<file path="src/rtl/uart_pkg.sv">
// uart_pkg: shared state encoding and widths for the uart_tx arbiter.
package uart_pkg;
  localparam int BYTE_W      = 8;
  localparam int DEF_NUM_REQ = 4;
  typedef enum logic [2:0] {IDLE, OWN, START, WAIT_HI, WAIT_LO} state_t;
endpackage

</file>
<file path="src/rtl/rr_arbiter.sv">
// rr_arbiter: combinational round-robin pick, first request above ptr with wrap.
module rr_arbiter #(
  parameter  int N  = 4,
  localparam int IW = $clog2(N)
) (
  input  logic [N-1:0]  req,
  input  logic [IW-1:0] ptr,
  output logic [N-1:0]  gnt,
  output logic [IW-1:0] idx
);
  logic [IW-1:0] j;
  always_comb begin
    gnt = '0;
    idx = '0;
    j   = '0;
    // Walk from the farthest candidate down so the nearest one above ptr wins.
    for (int k = N; k >= 1; k--) begin
      j = IW'((int'(ptr) + k) % N);
      if (req[j]) begin
        gnt    = '0;
        gnt[j] = 1'b1;
        idx    = j;
      end
    end
  end
endmodule

</file>
<file path="src/rtl/uart_tx_arbiter.sv">
// uart_tx_arbiter: round-robin, packet-locked sharing of one uart_tx.
module uart_tx_arbiter
  import uart_pkg::*;
#(
  parameter int NUM_REQ   = DEF_NUM_REQ,
  parameter int BUSY_WAIT = 15
) (
  input  logic                      clk_25mhz,
  input  logic                      resetn,
  input  logic [NUM_REQ-1:0]        req_valid,
  input  logic [BYTE_W*NUM_REQ-1:0] req_data,
  input  logic [NUM_REQ-1:0]        req_last,
  output logic [NUM_REQ-1:0]        req_ready,
  output logic [NUM_REQ-1:0]        grant,
  output logic [BYTE_W-1:0]         tx_data,
  output logic                      tx_start,
  input  logic                      tx_busy,
  output logic                      err_timeout
);
  localparam int IW = $clog2(NUM_REQ);
  localparam int CW = $clog2(BUSY_WAIT + 1);
  state_t               state;
  logic [IW-1:0]        ptr, own, pick_idx;
  logic [NUM_REQ-1:0]   pick;
  logic                 last_r, done;
  logic [CW-1:0]        cnt;
  rr_arbiter #(.N(NUM_REQ)) u_rr (
    .req(req_valid),
    .ptr(ptr),
    .gnt(pick),
    .idx(pick_idx)
  );
  assign req_ready = {NUM_REQ{state == OWN}} & grant;
  // A busy timeout finishes the byte exactly like a normal busy fall.
  assign done = !tx_busy && (state == WAIT_LO || (state == WAIT_HI && cnt == CW'(BUSY_WAIT - 1)));
  always_ff @(posedge clk_25mhz) begin
    if (!resetn) begin
      state       <= IDLE;
      grant       <= '0;
      tx_data     <= '0;
      tx_start    <= 1'b0;
      err_timeout <= 1'b0;
      ptr         <= IW'(NUM_REQ - 1);
      own         <= '0;
      last_r      <= 1'b0;
      cnt         <= '0;
    end else begin
      tx_start    <= 1'b0;
      err_timeout <= 1'b0;
      case (state)
        IDLE: if (|req_valid) begin
          grant <= pick;
          own   <= pick_idx;
          state <= OWN;
        end
        OWN: if (req_valid[own]) begin
          tx_data <= req_data[BYTE_W*own +: BYTE_W];
          last_r  <= req_last[own];
          state   <= START;
        end
        START: begin
          tx_start <= 1'b1;
          cnt      <= '0;
          state    <= WAIT_HI;
        end
        WAIT_HI: if (tx_busy) state <= WAIT_LO; else cnt <= cnt + 1'b1;
        default: state <= state;
      endcase
      if (done) begin
        err_timeout <= state == WAIT_HI;
        state       <= last_r ? IDLE : OWN;
        if (last_r) begin
          ptr   <= own;
          grant <= '0;
        end
      end
    end
  end
endmodule

</file>
<file path="config.mk">
export PLATFORM = ihp-sg13g2
export DESIGN_NAME = uart_tx_arbiter
export DESIGN_NICKNAME = d
export VERILOG_FILES = /design/src/rtl/uart_pkg.sv /design/src/rtl/rr_arbiter.sv /design/src/rtl/uart_tx_arbiter.sv
export SDC_FILE = /design/constraint.sdc
export NUM_CORES = 1
export LEC_CHECK = 0
export ABC_AREA = 1
export BUFFER_PORTS_ARGS = -buffer_cell sg13g2_buf_2
export CAP_MARGIN = 20
export CORE_MARGIN = 22
export CORE_UTILIZATION = 58
export DETAILED_ROUTE_END_ITERATION = 8
export PLACE_DENSITY_LB_ADDON = 0.12
export SETUP_SLACK_MARGIN = 0.02
export SLEW_MARGIN = 30
export SYNTH_ARGS = -nofsm -noshare
export SYNTH_HDL_FRONTEND = slang
export SYNTH_SLANG_ARGS = --single-unit
</file>
<file path="constraint.sdc">
create_clock -name clk_25mhz -period 1.65 [get_ports clk_25mhz]
set_input_delay 0.4125 -clock clk_25mhz [delete_from_list [all_inputs] [get_ports clk_25mhz]]
set_output_delay 0.4125 -clock clk_25mhz [all_outputs]
set_load 0.1 [all_outputs]
</file>
==> out/summary.log, run 1 <==
qor: clock_tree.htree_num_levels 2
qor: pwr.cellInternalPower 1568 uW
qor: critical_path.critPathLaunchType flop
qor: drt.detail_route.wl_per_cell 19.82 um
qor: critical_path.endpoint_kind output pin
qor: placement.hpwl 6.296 mm
qor: sta.hold_violations 0
qor: logic_synthesis.postSynthCellCount 279
qor: logic_synthesis.syn_area_per_cell 12.46 um2
qor: floorplanning.io-pin-count 61
qor: drt.route.final.wire_length 7.491 mm
qor: sta.min_period_over_period 91.66%
qor: cells_and_area.fill_cells 311
qor: min_path.hold_path_end cnt[3]
qor: sta.relSlewSlack 90.62%
qor: placement.place.port_buffers 60
qor: cells_and_area.finalCoreUtilization 73.20%
qor: drt.route.top_layer_used Metal5
qor: critical_path.worst-endpoint-arrival 1100 ps
qor: sta.fanout_violations 0
qor: logic_synthesis.netlist_area 0.003476 mm2
qor: clock_tree.cts_buffers 5
qor: critical_path.worstSetupPathType flop to output pin
qor: critical_path.critical_path_peak_fanout 7
qor: clock_tree.postCtsSetupBuffers 0
qor: critical_path.reg2reg_depth 10
qor: sta.timing.clock.skew 4.975 ps
qor: drt.wl_metal3 3.432 mm
qor: placement.finalWeightedCongestion 0.5900
qor: global_route.global_route.overflow_total 0
qor: global_route.grt_util_all_layers 7.426%
qor: logic_synthesis.yosys_warning_count 1
qor: global_route.grt_max_degree 9
qor: min_path.worst_hold_path_type flop to flop
qor: sta.drv_slew 0
qor: sta.grt_setup_unrepaired no
qor: floorplanning.die_area 0.01474 mm2
qor: min_path.worstHoldStart cnt[3]
qor: cells_and_area.nNetsFinal 421
qor: placement.placedInstanceArea 0.004193 mm2
qor: clock_tree.clock-root-buffer buf_4
qor: flow_run.cap_viol_max_count 0
qor: clock_tree.cts_repair_resize_count 0
qor: clock_tree.cts_tree done
qor: sta.timing.fmax 661.2 MHz
qor: pwr.leakage 0.1175 uW
qor: outcome.status complete, no violations
qor: logic_synthesis.synth-seq-cells 26
qor: clock_tree.cts_sinks 26
qor: floorplanning.starting_utilization_of_the_core_area 59.50%
qor: pwr.power.net_switching 1072 uW
qor: critical_path.cp_data_required_time 1240 ps
qor: pwr.vdd_ir_drop_max 6.867 mV
qor: clock_tree.clock_latency 190 ps
qor: global_route.grt_pass1_vias 2071
qor: clock_tree.clk_pin_slew 50 ps
qor: floorplanning.taps 0
qor: drt.drt.antenna.violating_nets 0
qor: cells_and_area.antenna_cells 0
qor: pwr.seqPwrFrac 43.3%
qor: cells_and_area.stdcell_area 0.004277 mm2
qor: drt.drt_pre_antenna_iters 4
qor: drt.initial_drt_markers 104
qor: pwr.clockPowerShare 9.4%
qor: cells_and_area.layout-drive-gt1-share 19.05%
qor: critical_path.regToRegEndpoint grant[3]
qor: cells_and_area.synthToLayoutAreaGrowth 23.02%
qor: logic_synthesis.synth_sequential_area_ratio 36.64%
qor: drt.metal4RoutedLength 180 um
qor: sta.setup-violations-final 0
qor: drt.drc 0
qor: drt.viasPerCell 5.341
qor: floorplanning.die-height 121.4 um
qor: global_route.grt_pass1_wl 11.99 mm
qor: sta.finalCriticalPeriod 1512 ps
qor: pwr.power.share.switching 40.59%
qor: sta.final.hold.worst_slack 312.1 ps
qor: sta.worstMarginPinSlew 235.3 ps
qor: critical_path.setup.reg_to_reg.worst_slack 310 ps
qor: floorplanning.floorplan.core_area 0.005842 mm2
qor: floorplanning.die-width 121.4 um
qor: clock_tree.ctsHoldBuffers 0
qor: critical_path.crit-reg2reg-launch ptr[0]
qor: clock_tree.clock_tree.buffer_depth 2
qor: logic_synthesis.yosys.cell_types.count 26
qor: drt.drt-metal2-wl 3.875 mm
qor: sta.accumulated_negative_setup_slack 0 ps
qor: global_route.initial_antenna_violation_count 0
qor: drt.via_count_of_the_routed_design 2019
qor: floorplanning.rows 20
qor: min_path.whs_path_depth 2
qor: pwr.power_density 617.3 mW/mm2
qor: pwr.part_of_the_total_power_dissipated_in_combinational_logic 47.4%
==> Yosys cell counts <==
| library cell | number | area [um2] |
|---|---|---|
| inv_1 | 32 | 174.2 |
| a21oi_1 | 39 | 353.8 |
| nor3_1 | 8 | 72.58 |
| or2_1 | 1 | 9.072 |
| nor4_1 | 1 | 10.89 |
| dfrbpq_1 | 26 | 1274 |
| nor2b_1 | 8 | 72.58 |
| nand4_1 | 2 | 21.77 |
| buf_1 | 5 | 36.29 |
| nand2b_1 | 12 | 108.9 |
| nand2_1 | 58 | 420.9 |
| buf_4 | 1 | 14.52 |
| nor2_1 | 23 | 166.9 |
| o21ai_1 | 19 | 172.4 |
| mux2_1 | 10 | 181.4 |
| a22oi_1 | 9 | 97.64 |
| tiehi | 1 | 7.258 |
| buf_2 | 2 | 18.14 |
| xor2_1 | 1 | 14.52 |
| nand2_2 | 2 | 21.77 |
| xnor2_1 | 1 | 14.52 |
| nor2_2 | 3 | 32.66 |
| buf_8 | 3 | 70.76 |
| inv_2 | 1 | 7.258 |
| inv_4 | 1 | 10.89 |
| nand3_1 | 10 | 90.72 |
==> worst max path at each step <==
stage                  from            to  cells after the start
6_report           state[0]  req_ready[3]                      5
3_5_place_dp   req_valid[2]      grant[3]                     11
2_1_floorplan      grant[0]  req_ready[0]                      1
4_1_cts            state[0]  req_ready[3]                      5
5_1_grt            state[0]  req_ready[3]                      5
3_3_place_gp   req_valid[3]      grant[3]                     11
==> flip-flops by register name, summed over array words and instances, names as in the netlist, 2 cells and up <==
signal	count
state	3
tx_data	8
cnt	4
own	2
ptr	2
grant	4
==> power groups by stage <==
stage | Clock (uW) | Combinational, uW | Sequential [uW]
2_1_floorplan | 0 | 665 | 1440
3_3_place_gp | 0 | 1220 | 1150
3_5_place_dp | 0 | 1240 | 1160
4_1_cts | 253 | 1250 | 1140
5_1_grt | 273 | 1360 | 1150
6_report | 247 | 1250 | 1140
==> cell families after synthesis <==
| logic type | after synthesis | share of synthesized area [%] |
|---|---|---|
| and+or+nand+nor | 128 | 29.60 |
| muxes | 10 | 5.220 |
| buffers and inverters | 45 | 9.552 |
| xor gates and xnor gates | 2 | 0.8352 |
| AOI/OAI and AO/OA | 67 | 17.95 |
| DFF | 26 | 36.64 |
| other | 1 | 0.2088 |
==> through the flow <==
stage,total power (uW),std cells,setup WS (ps)
finish,2640,378,137.7
floorplan,2107,304,51.07
detailed placement,2398,371,257.4
global placement,2374,371,261.6
global route,2785,378,67.95
CTS,2643,378,133.3
==> per-layer routing <==
layer,track usage [%],up-vias
Metal5,0,-
Metal4,0,2
Metal3,11.54,41
Metal2,19.15,871
Metal1,-,1105
==> final cells by class <==
type,instances,area (um2),share of cell area (%)
multi-input cells,207,1863,43.57
flip-flops and latches,26,1274,29.78
repair buffers,78,675.0,15.78
inverters,34,192.3,4.497
tie cells,26,188.7,4.412
clock buffers,5,72.58,1.697
clock inverters,2,10.89,0.2546
==> worst max-delay path, cell delays in order (launching register included) <==
cell      delay (ps)
dfrbpq_1         230
inv_1             80
nor2_1           100
nand2_2          160
nor2b_1           90
buf_2            230
==> placed cells by master, fill, tap and decap left out <==
master     n
buf_2     60
nand2_1   58
a21oi_1   39
inv_1     34
dfrbpq_1  26
tiehi     26
nor2_1    23
o21ai_1   19
buf_1     18
nand2b_1  12
nand3_1   10
mux2_1    10
a22oi_1    9
nor2b_1    8
nor3_1     8
buf_4      5
nor2_2     3
nand2_2    2
nand4_1    2
xnor2_1    1
nor4_1     1
inv_4      1
inv_2      1
xor2_1     1
or2_1      1
No activity file was read; power rests on OpenSTA's default activity.
==> inputs of run 2 (changes only) <==
==> constraint.sdc (replaced) <==
create_clock -name clk_25mhz -period 1.65 [get_ports clk_25mhz]
set_input_delay 0.33 -clock clk_25mhz [delete_from_list [all_inputs] [get_ports clk_25mhz]]
set_output_delay 0.33 -clock clk_25mhz [all_outputs]
set_load 0.1 [all_outputs]
==> run 2 against run 1 <==
Against the previous run:
- via count is 0.79% lower
- clock-buffer cell count unchanged
- largest power group unchanged
- hold slack got worse by 2.1 ps
- clock power barely moved
- non-clock buffer count unchanged
- register-to-register slack about the same
- final cell count unchanged
==> out/summary.log, run 2 (synthesis gave the netlist of run 1 again) <==
qor: global_route.grt_pass1_wl 12.25 mm
qor: clock_tree.ctsHoldBuffers 0
qor: drt.initial_drt_markers 103
qor: critical_path.crit-reg2reg-launch ptr[0]
qor: cells_and_area.biggestRegsByFlops tx_data: 8 flops, cnt: 4 flops, grant: 4 flops
qor: sta.relSlewSlack 90.94%
qor: cells_and_area.layout.cells.non_filler 378
qor: placement.finalWeightedCongestion 0.5894
qor: clock_tree.clk_pin_slew 50 ps
qor: drt.drt.antenna.violating_nets 0
qor: sta.accumulated_negative_setup_slack 0 ps
qor: drt.drt_pre_antenna_iters 4
qor: sta.timing.fmax 718.5 MHz
qor: sta.timing.clock.skew 6.610 ps
qor: critical_path.regToRegEndpoint grant[3]
qor: global_route.grt_util_all_layers 7.590%
qor: critical_path.worstSetupPathType flop to output pin
qor: critical_path.setup.reg_to_reg.worst_slack 300 ps
qor: critical_path.cp_data_required_time 1320 ps
qor: floorplanning.io-pin-count 61
qor: cells_and_area.final_cell_mix buf_2 (60), nand2_1 (58), a21oi_1 (39), inv_1 (34)
qor: drt.detail_route.wl_per_cell 20.31 um
qor: critical_path.critPathMaxStageDelay 230 ps
qor: global_route.initial_antenna_violation_count 0
qor: drt.wl_metal3 3.498 mm
qor: clock_tree.clock-root-buffer buf_4
qor: critical_path.crit_start state[0]
qor: critical_path.worst-endpoint-arrival 1060 ps
qor: min_path.worst_hold_path_type flop to flop
qor: critical_path.reg2reg_depth 10
qor: critical_path.critical_path_peak_fanout 7
qor: clock_tree.postCtsSetupBuffers 0
qor: sta.finalCriticalPeriod 1392 ps
qor: floorplanning.die-height 121.4 um
qor: sta.fanout_violations 0
qor: placement.place.detailed.instances 371
qor: min_path.whs_path_depth 2
qor: outcome.status complete, no violations
qor: drt.drc 0
qor: clock_tree.cts_tree done
qor: cells_and_area.antenna_cells 0
qor: cells_and_area.registers.top_by_ff_count tx_data
qor: critical_path.path_delay_family simple AND/OR/NAND/NOR gates
qor: sta.setup-violations-final 0
qor: global_route.global_route.overflow_total 0
qor: floorplanning.starting_utilization_of_the_core_area 59.50%
qor: sta.worstMarginPinSlew 227.2 ps
qor: floorplanning.die-width 121.4 um
qor: global_route.grt_max_degree 9
qor: clock_tree.htree_num_levels 2
qor: floorplanning.floorplan.core_area 0.005842 mm2
qor: clock_tree.clock_tree.buffer_depth 2
qor: critical_path.path_cells inv_1 -> nor2_1 -> nand2_2 -> nor2b_1 -> buf_2
qor: drt.viasPerCell 5.299
qor: cells_and_area.nNetsFinal 421
qor: drt.drt-metal2-wl 3.960 mm
qor: drt.route.top_layer_used Metal4
qor: drt.route.final.wire_length 7.678 mm
qor: sta.hold_violations 0
qor: pwr.power_density 617.9 mW/mm2
qor: sta.grt_setup_unrepaired no
qor: sta.min_period_over_period 84.35%
qor: clock_tree.cts_sinks 26
qor: drt.via_count_of_the_routed_design 2003
qor: sta.drv_slew 0
qor: cells_and_area.synthToLayoutAreaGrowth 23.02%
qor: floorplanning.die_area 0.01474 mm2
qor: pwr.leakage 0.1140 uW
qor: critical_path.endpoint_kind output pin
qor: critical_path.critPathLaunchType flop
qor: placement.hpwl 6.480 mm
qor: min_path.worstHoldStart cnt[3]
qor: cells_and_area.largest_reg_flops 8
qor: critical_path.worst_path_max_delay_cell dfrbpq_1
qor: clock_tree.cts_repair_resize_count 0
qor: min_path.hold_path_end cnt[3]
qor: placement.place.port_buffers 60
qor: global_route.grt_pass1_vias 2047
qor: clock_tree.clock_latency 190 ps
qor: pwr.vdd_ir_drop_max 11.41 mV
qor: flow_run.cap_viol_max_count 0
qor: clock_tree.cts_buffers 5
qor: floorplanning.rows 20
qor: floorplanning.taps 0
qor: cells_and_area.layout-drive-gt1-share 19.05%
qor: cells_and_area.layout_commonest_cell buf_2
qor: drt.metal4RoutedLength 220 um
qor: critical_path.timing.critical_path.buf_inv 2
==> run 2: cell counts in the layout (fill, tap and decap cells not counted) <==
Identical to the previous run, type by type.
==> run 2: how the worst max path moves through the flow <==
stage	end	slack, ps	depth (start not counted)
global placement	grant[3]	350	11
finish	req_ready[1]	260	5
detailed placement	grant[2]	320	11
floorplan	req_ready[0]	130	1
global route	grant[3]	160	10
CTS	req_ready[1]	240	5
==> run 2: tightest hold or removal path, delay by kind of cell, from the launching register on <==
family | cells | cell delay, ps
flip-flops | 1 | 190
AO/OA/AOI/OAI | 2 | 80
==> run 2: routing by layer <==
| layer | vias to the layer above | global-route usage (%) |
|---|---|---|
| Metal5 | - | 0 |
| Metal4 | 0 | 0.1334 |
| Metal3 | 37 | 11.74 |
| Metal2 | 858 | 19.51 |
| Metal1 | 1108 | - |
==> run 2: cell type report <==
type / count / area [um2]
flip-flops and latches: 26 / 1274
clock inverters: 2 / 10.89
multi-input cells: 207 / 1863
inverters: 34 / 192.3
repair buffers: 78 / 675.0
clock buffers: 5 / 72.58
tie cells: 26 / 188.7
fillers: 321 / 1566
==> run 2: report_power, final <==
part | internal (uW) | switching (uW)
combinational | 388 | 869
clock | 116 | 129
sequential | 1060 | 76.5
==> run 2: per-stage QoR <==
| step | utilization, % | hold WS [ps] | area, um2 | total power (uW) | worst slack (ps) |
|---|---|---|---|---|---|
| finish | 73.20 | 310.0 | 4277 | 2642 | 258.2 |
| global route | 73.20 | 326.9 | 4277 | 2798 | 160.7 |
| CTS | 73.20 | 312.0 | 4277 | 2649 | 244.3 |
| detailed placement | 71.77 | 298.3 | 4193 | 2403 | 320.2 |
| global placement | 71.77 | 293.5 | 4193 | 2373 | 352.8 |
| floorplan | - | 269.3 | 3658 | 2107 | 133.6 |
==> inputs of run 3 (changes only) <==
- CORE_UTILIZATION: 58 -> 54
- clock period: 1.65 -> 1.43 ns (I/O delays scaled with it)
==> run 3 against run 2 <==
Against the previous run:
- die area grew 4.7%
- clock power grew 17%
- largest power group unchanged
- critical path type unchanged
- register-to-register slack lost 150 ps
- first-iteration DRC count shrank 27%
==> out/summary.log, run 3 (synthesis gave the netlist of run 1 again) <==
qor: outcome.status complete, no violations
qor: clock_tree.cts_buffers 5
qor: pwr.power.share.switching 40.26%
qor: placement.finalWeightedCongestion 0.5846
qor: pwr.part_of_the_total_power_dissipated_in_combinational_logic 47.5%
qor: cells_and_area.nNetsFinal 422
qor: floorplanning.rows 21
qor: sta.relSlewSlack 88.45%
qor: sta.timing.fmax 781.2 MHz
qor: critical_path.worstSetupPathType flop to output pin
qor: placement.hpwl 6.377 mm
qor: drt.drt_pre_antenna_iters 4
qor: cells_and_area.antenna_cells 0
qor: min_path.whs_path_depth 3
qor: cells_and_area.final_cell_mix buf_2 (59), nand2_1 (58), a21oi_1 (39), inv_1 (32), tiehi (26)
qor: critical_path.worst_path_max_delay_cell dfrbpq_1
qor: clock_tree.clock_latency 190 ps
qor: sta.fanout_violations 0
qor: flow_run.cap_viol_max_count 0
qor: global_route.global_route.overflow_total 0
qor: sta.worstMarginPinSlew 289.7 ps
qor: critical_path.critPathLaunchType flop
qor: critical_path.cp_data_required_time 1140 ps
qor: critical_path.critical_path_peak_fanout 6
qor: floorplanning.io-pin-count 61
qor: clock_tree.cts_tree done
qor: pwr.leakage 0.1430 uW
qor: clock_tree.cts_sinks 26
qor: drt.drt.antenna.violating_nets 0
qor: placement.place.detailed.instances 369
qor: global_route.initial_antenna_violation_count 0
qor: critical_path.reg2reg_depth 9
qor: global_route.grt_pass1_vias 2032
qor: critical_path.critPathMaxStageDelay 230 ps
qor: clock_tree.clock_tree.buffer_depth 2
qor: min_path.worst_hold_path_type input pin to flop
qor: cells_and_area.synthToLayoutAreaGrowth 25.16%
qor: global_route.grt_max_degree 9
qor: sta.grt_setup_unrepaired no
qor: placement.placement.setup.worst_slack 116.2 ps
qor: drt.viasPerCell 5.248
qor: sta.drv_slew 0
qor: floorplanning.taps 0
qor: critical_path.path_cells inv_1 -> nor2_2 -> nand2_2 -> nor2b_2 -> buf_4
qor: sta.timing.clock.skew 4.493 ps
qor: pwr.power.net_switching 1235 uW
qor: sta.accumulated_negative_setup_slack 0 ps
qor: drt.via_count_of_the_routed_design 1989
qor: pwr.cellInternalPower 1832 uW
qor: drt.drc 0
qor: drt.detail_route.wl_per_cell 20.13 um
qor: cells_and_area.stdcell_area 0.004351 mm2
qor: sta.setup_slack 150.0 ps
qor: cells_and_area.largest_reg_flops 8
qor: critical_path.worst-endpoint-arrival 990 ps
qor: placement.place.port_buffers 60
qor: floorplanning.die-width 124.2 um
qor: cells_and_area.layout_commonest_cell buf_2
qor: drt.initial_drt_markers 75
qor: cells_and_area.registers.top_by_ff_count tx_data
qor: sta.setup-violations-final 0
qor: cells_and_area.biggestRegsByFlops tx_data: 8 flops, cnt: 4 flops, grant: 4 flops
qor: global_route.grt_pass1_wl 12.34 mm
qor: cells_and_area.layout-drive-gt1-share 22.16%
qor: floorplanning.die-height 124.2 um
qor: sta.hold_violations 0
qor: drt.route.final.wire_length 7.631 mm
qor: sta.min_period_over_period 89.51%
qor: pwr.clockPowerShare 9.3%
qor: clock_tree.htree_num_levels 2
qor: pwr.power_density 705.0 mW/mm2
qor: clock_tree.clock-root-buffer buf_4
qor: global_route.grt_util_all_layers 6.930%
qor: floorplanning.die_area 0.01543 mm2
qor: cells_and_area.layout.cells.non_filler 379
qor: clock_tree.clk_pin_slew 50 ps
qor: sta.finalCriticalPeriod 1280 ps
qor: placement.placedInstanceArea 0.004197 mm2
qor: pwr.seqPwrFrac 43.2%
qor: floorplanning.starting_utilization_of_the_core_area 54.96%
qor: floorplanning.floorplan.core_area 0.006325 mm2
qor: critical_path.endpoint_kind output pin
qor: pwr.vdd_ir_drop_max 9.114 mV
## run 3: changes by cell type in the layout (fill, tap and decap cells not counted)
cell	previous run	this run
buf_1	18	15
nor2b_1	8	4
buf_8	0	1
inv_2	1	3
nor2_1	23	22
dfrbpq_2	0	1
nor2_2	3	4
buf_2	60	59
nor2b_2	0	4
buf_4	5	9
dfrbpq_1	26	25
inv_1	34	32
## run 3: area by class of cell
cell class | count | area [um2]
fillers | 346 | 1974
multi-input cells | 207 | 1882
clock inverters | 2 | 10.89
inverters | 34 | 196.0
tie cells | 26 | 188.7
repair buffers | 79 | 725.8
clock buffers | 5 | 72.58
flip-flops and latches | 26 | 1276
## run 3: through the flow
step	utilization, %	hold slack (ps)	power, uW
6_report	68.79	281.3	3068
5_1_grt	68.79	277.1	3253
4_1_cts	68.01	280.1	3063
3_5_place_dp	66.35	301.2	2770
3_3_place_gp	66.35	298.3	2750
2_1_floorplan	-	269.3	2444
## run 3: worst paths after layout
kind	slack, ps	from	end
hold / removal	280	resetn	cnt[1]
setup reg to reg	150	ptr[0]	grant[3]
setup / recovery	150	state[0]	req_ready[3]
hold reg to reg	310	cnt[1]	cnt[1]
## run 3: worst max-delay path: cells and delay by family (launching register included)
kind / cells / cell delay (ps)
and+or+nand+nor: 3 / 290
buffers and inverters: 2 / 280
DFF: 1 / 230
## run 3: metal layers
layer   global-route usage, %  routed length, um  vias to the layer above
Metal1                      -                  -                     1103
Metal2                  18.12               4129                      856
Metal3                  10.56               3321                       28
Metal4                      0                175                        2
Metal5                      0                  4                        -
## run 3: timing repair
action                                  CTS  global route
resized for setup                         4             6
endpoints found under the setup margin    4             8
pin swaps                                 0             2
setup buffers                             0             3
hold buffers                              0             0
## run 3: power groups by stage
stage | Sequential [uW] | Clock [uW] | Combinational, uW
3_5_place_dp | 1340 | 0 | 1430
4_1_cts | 1320 | 297 | 1440
2_1_floorplan | 1660 | 0 | 779
5_1_grt | 1340 | 323 | 1590
6_report | 1330 | 286 | 1460
3_3_place_gp | 1340 | 0 | 1410
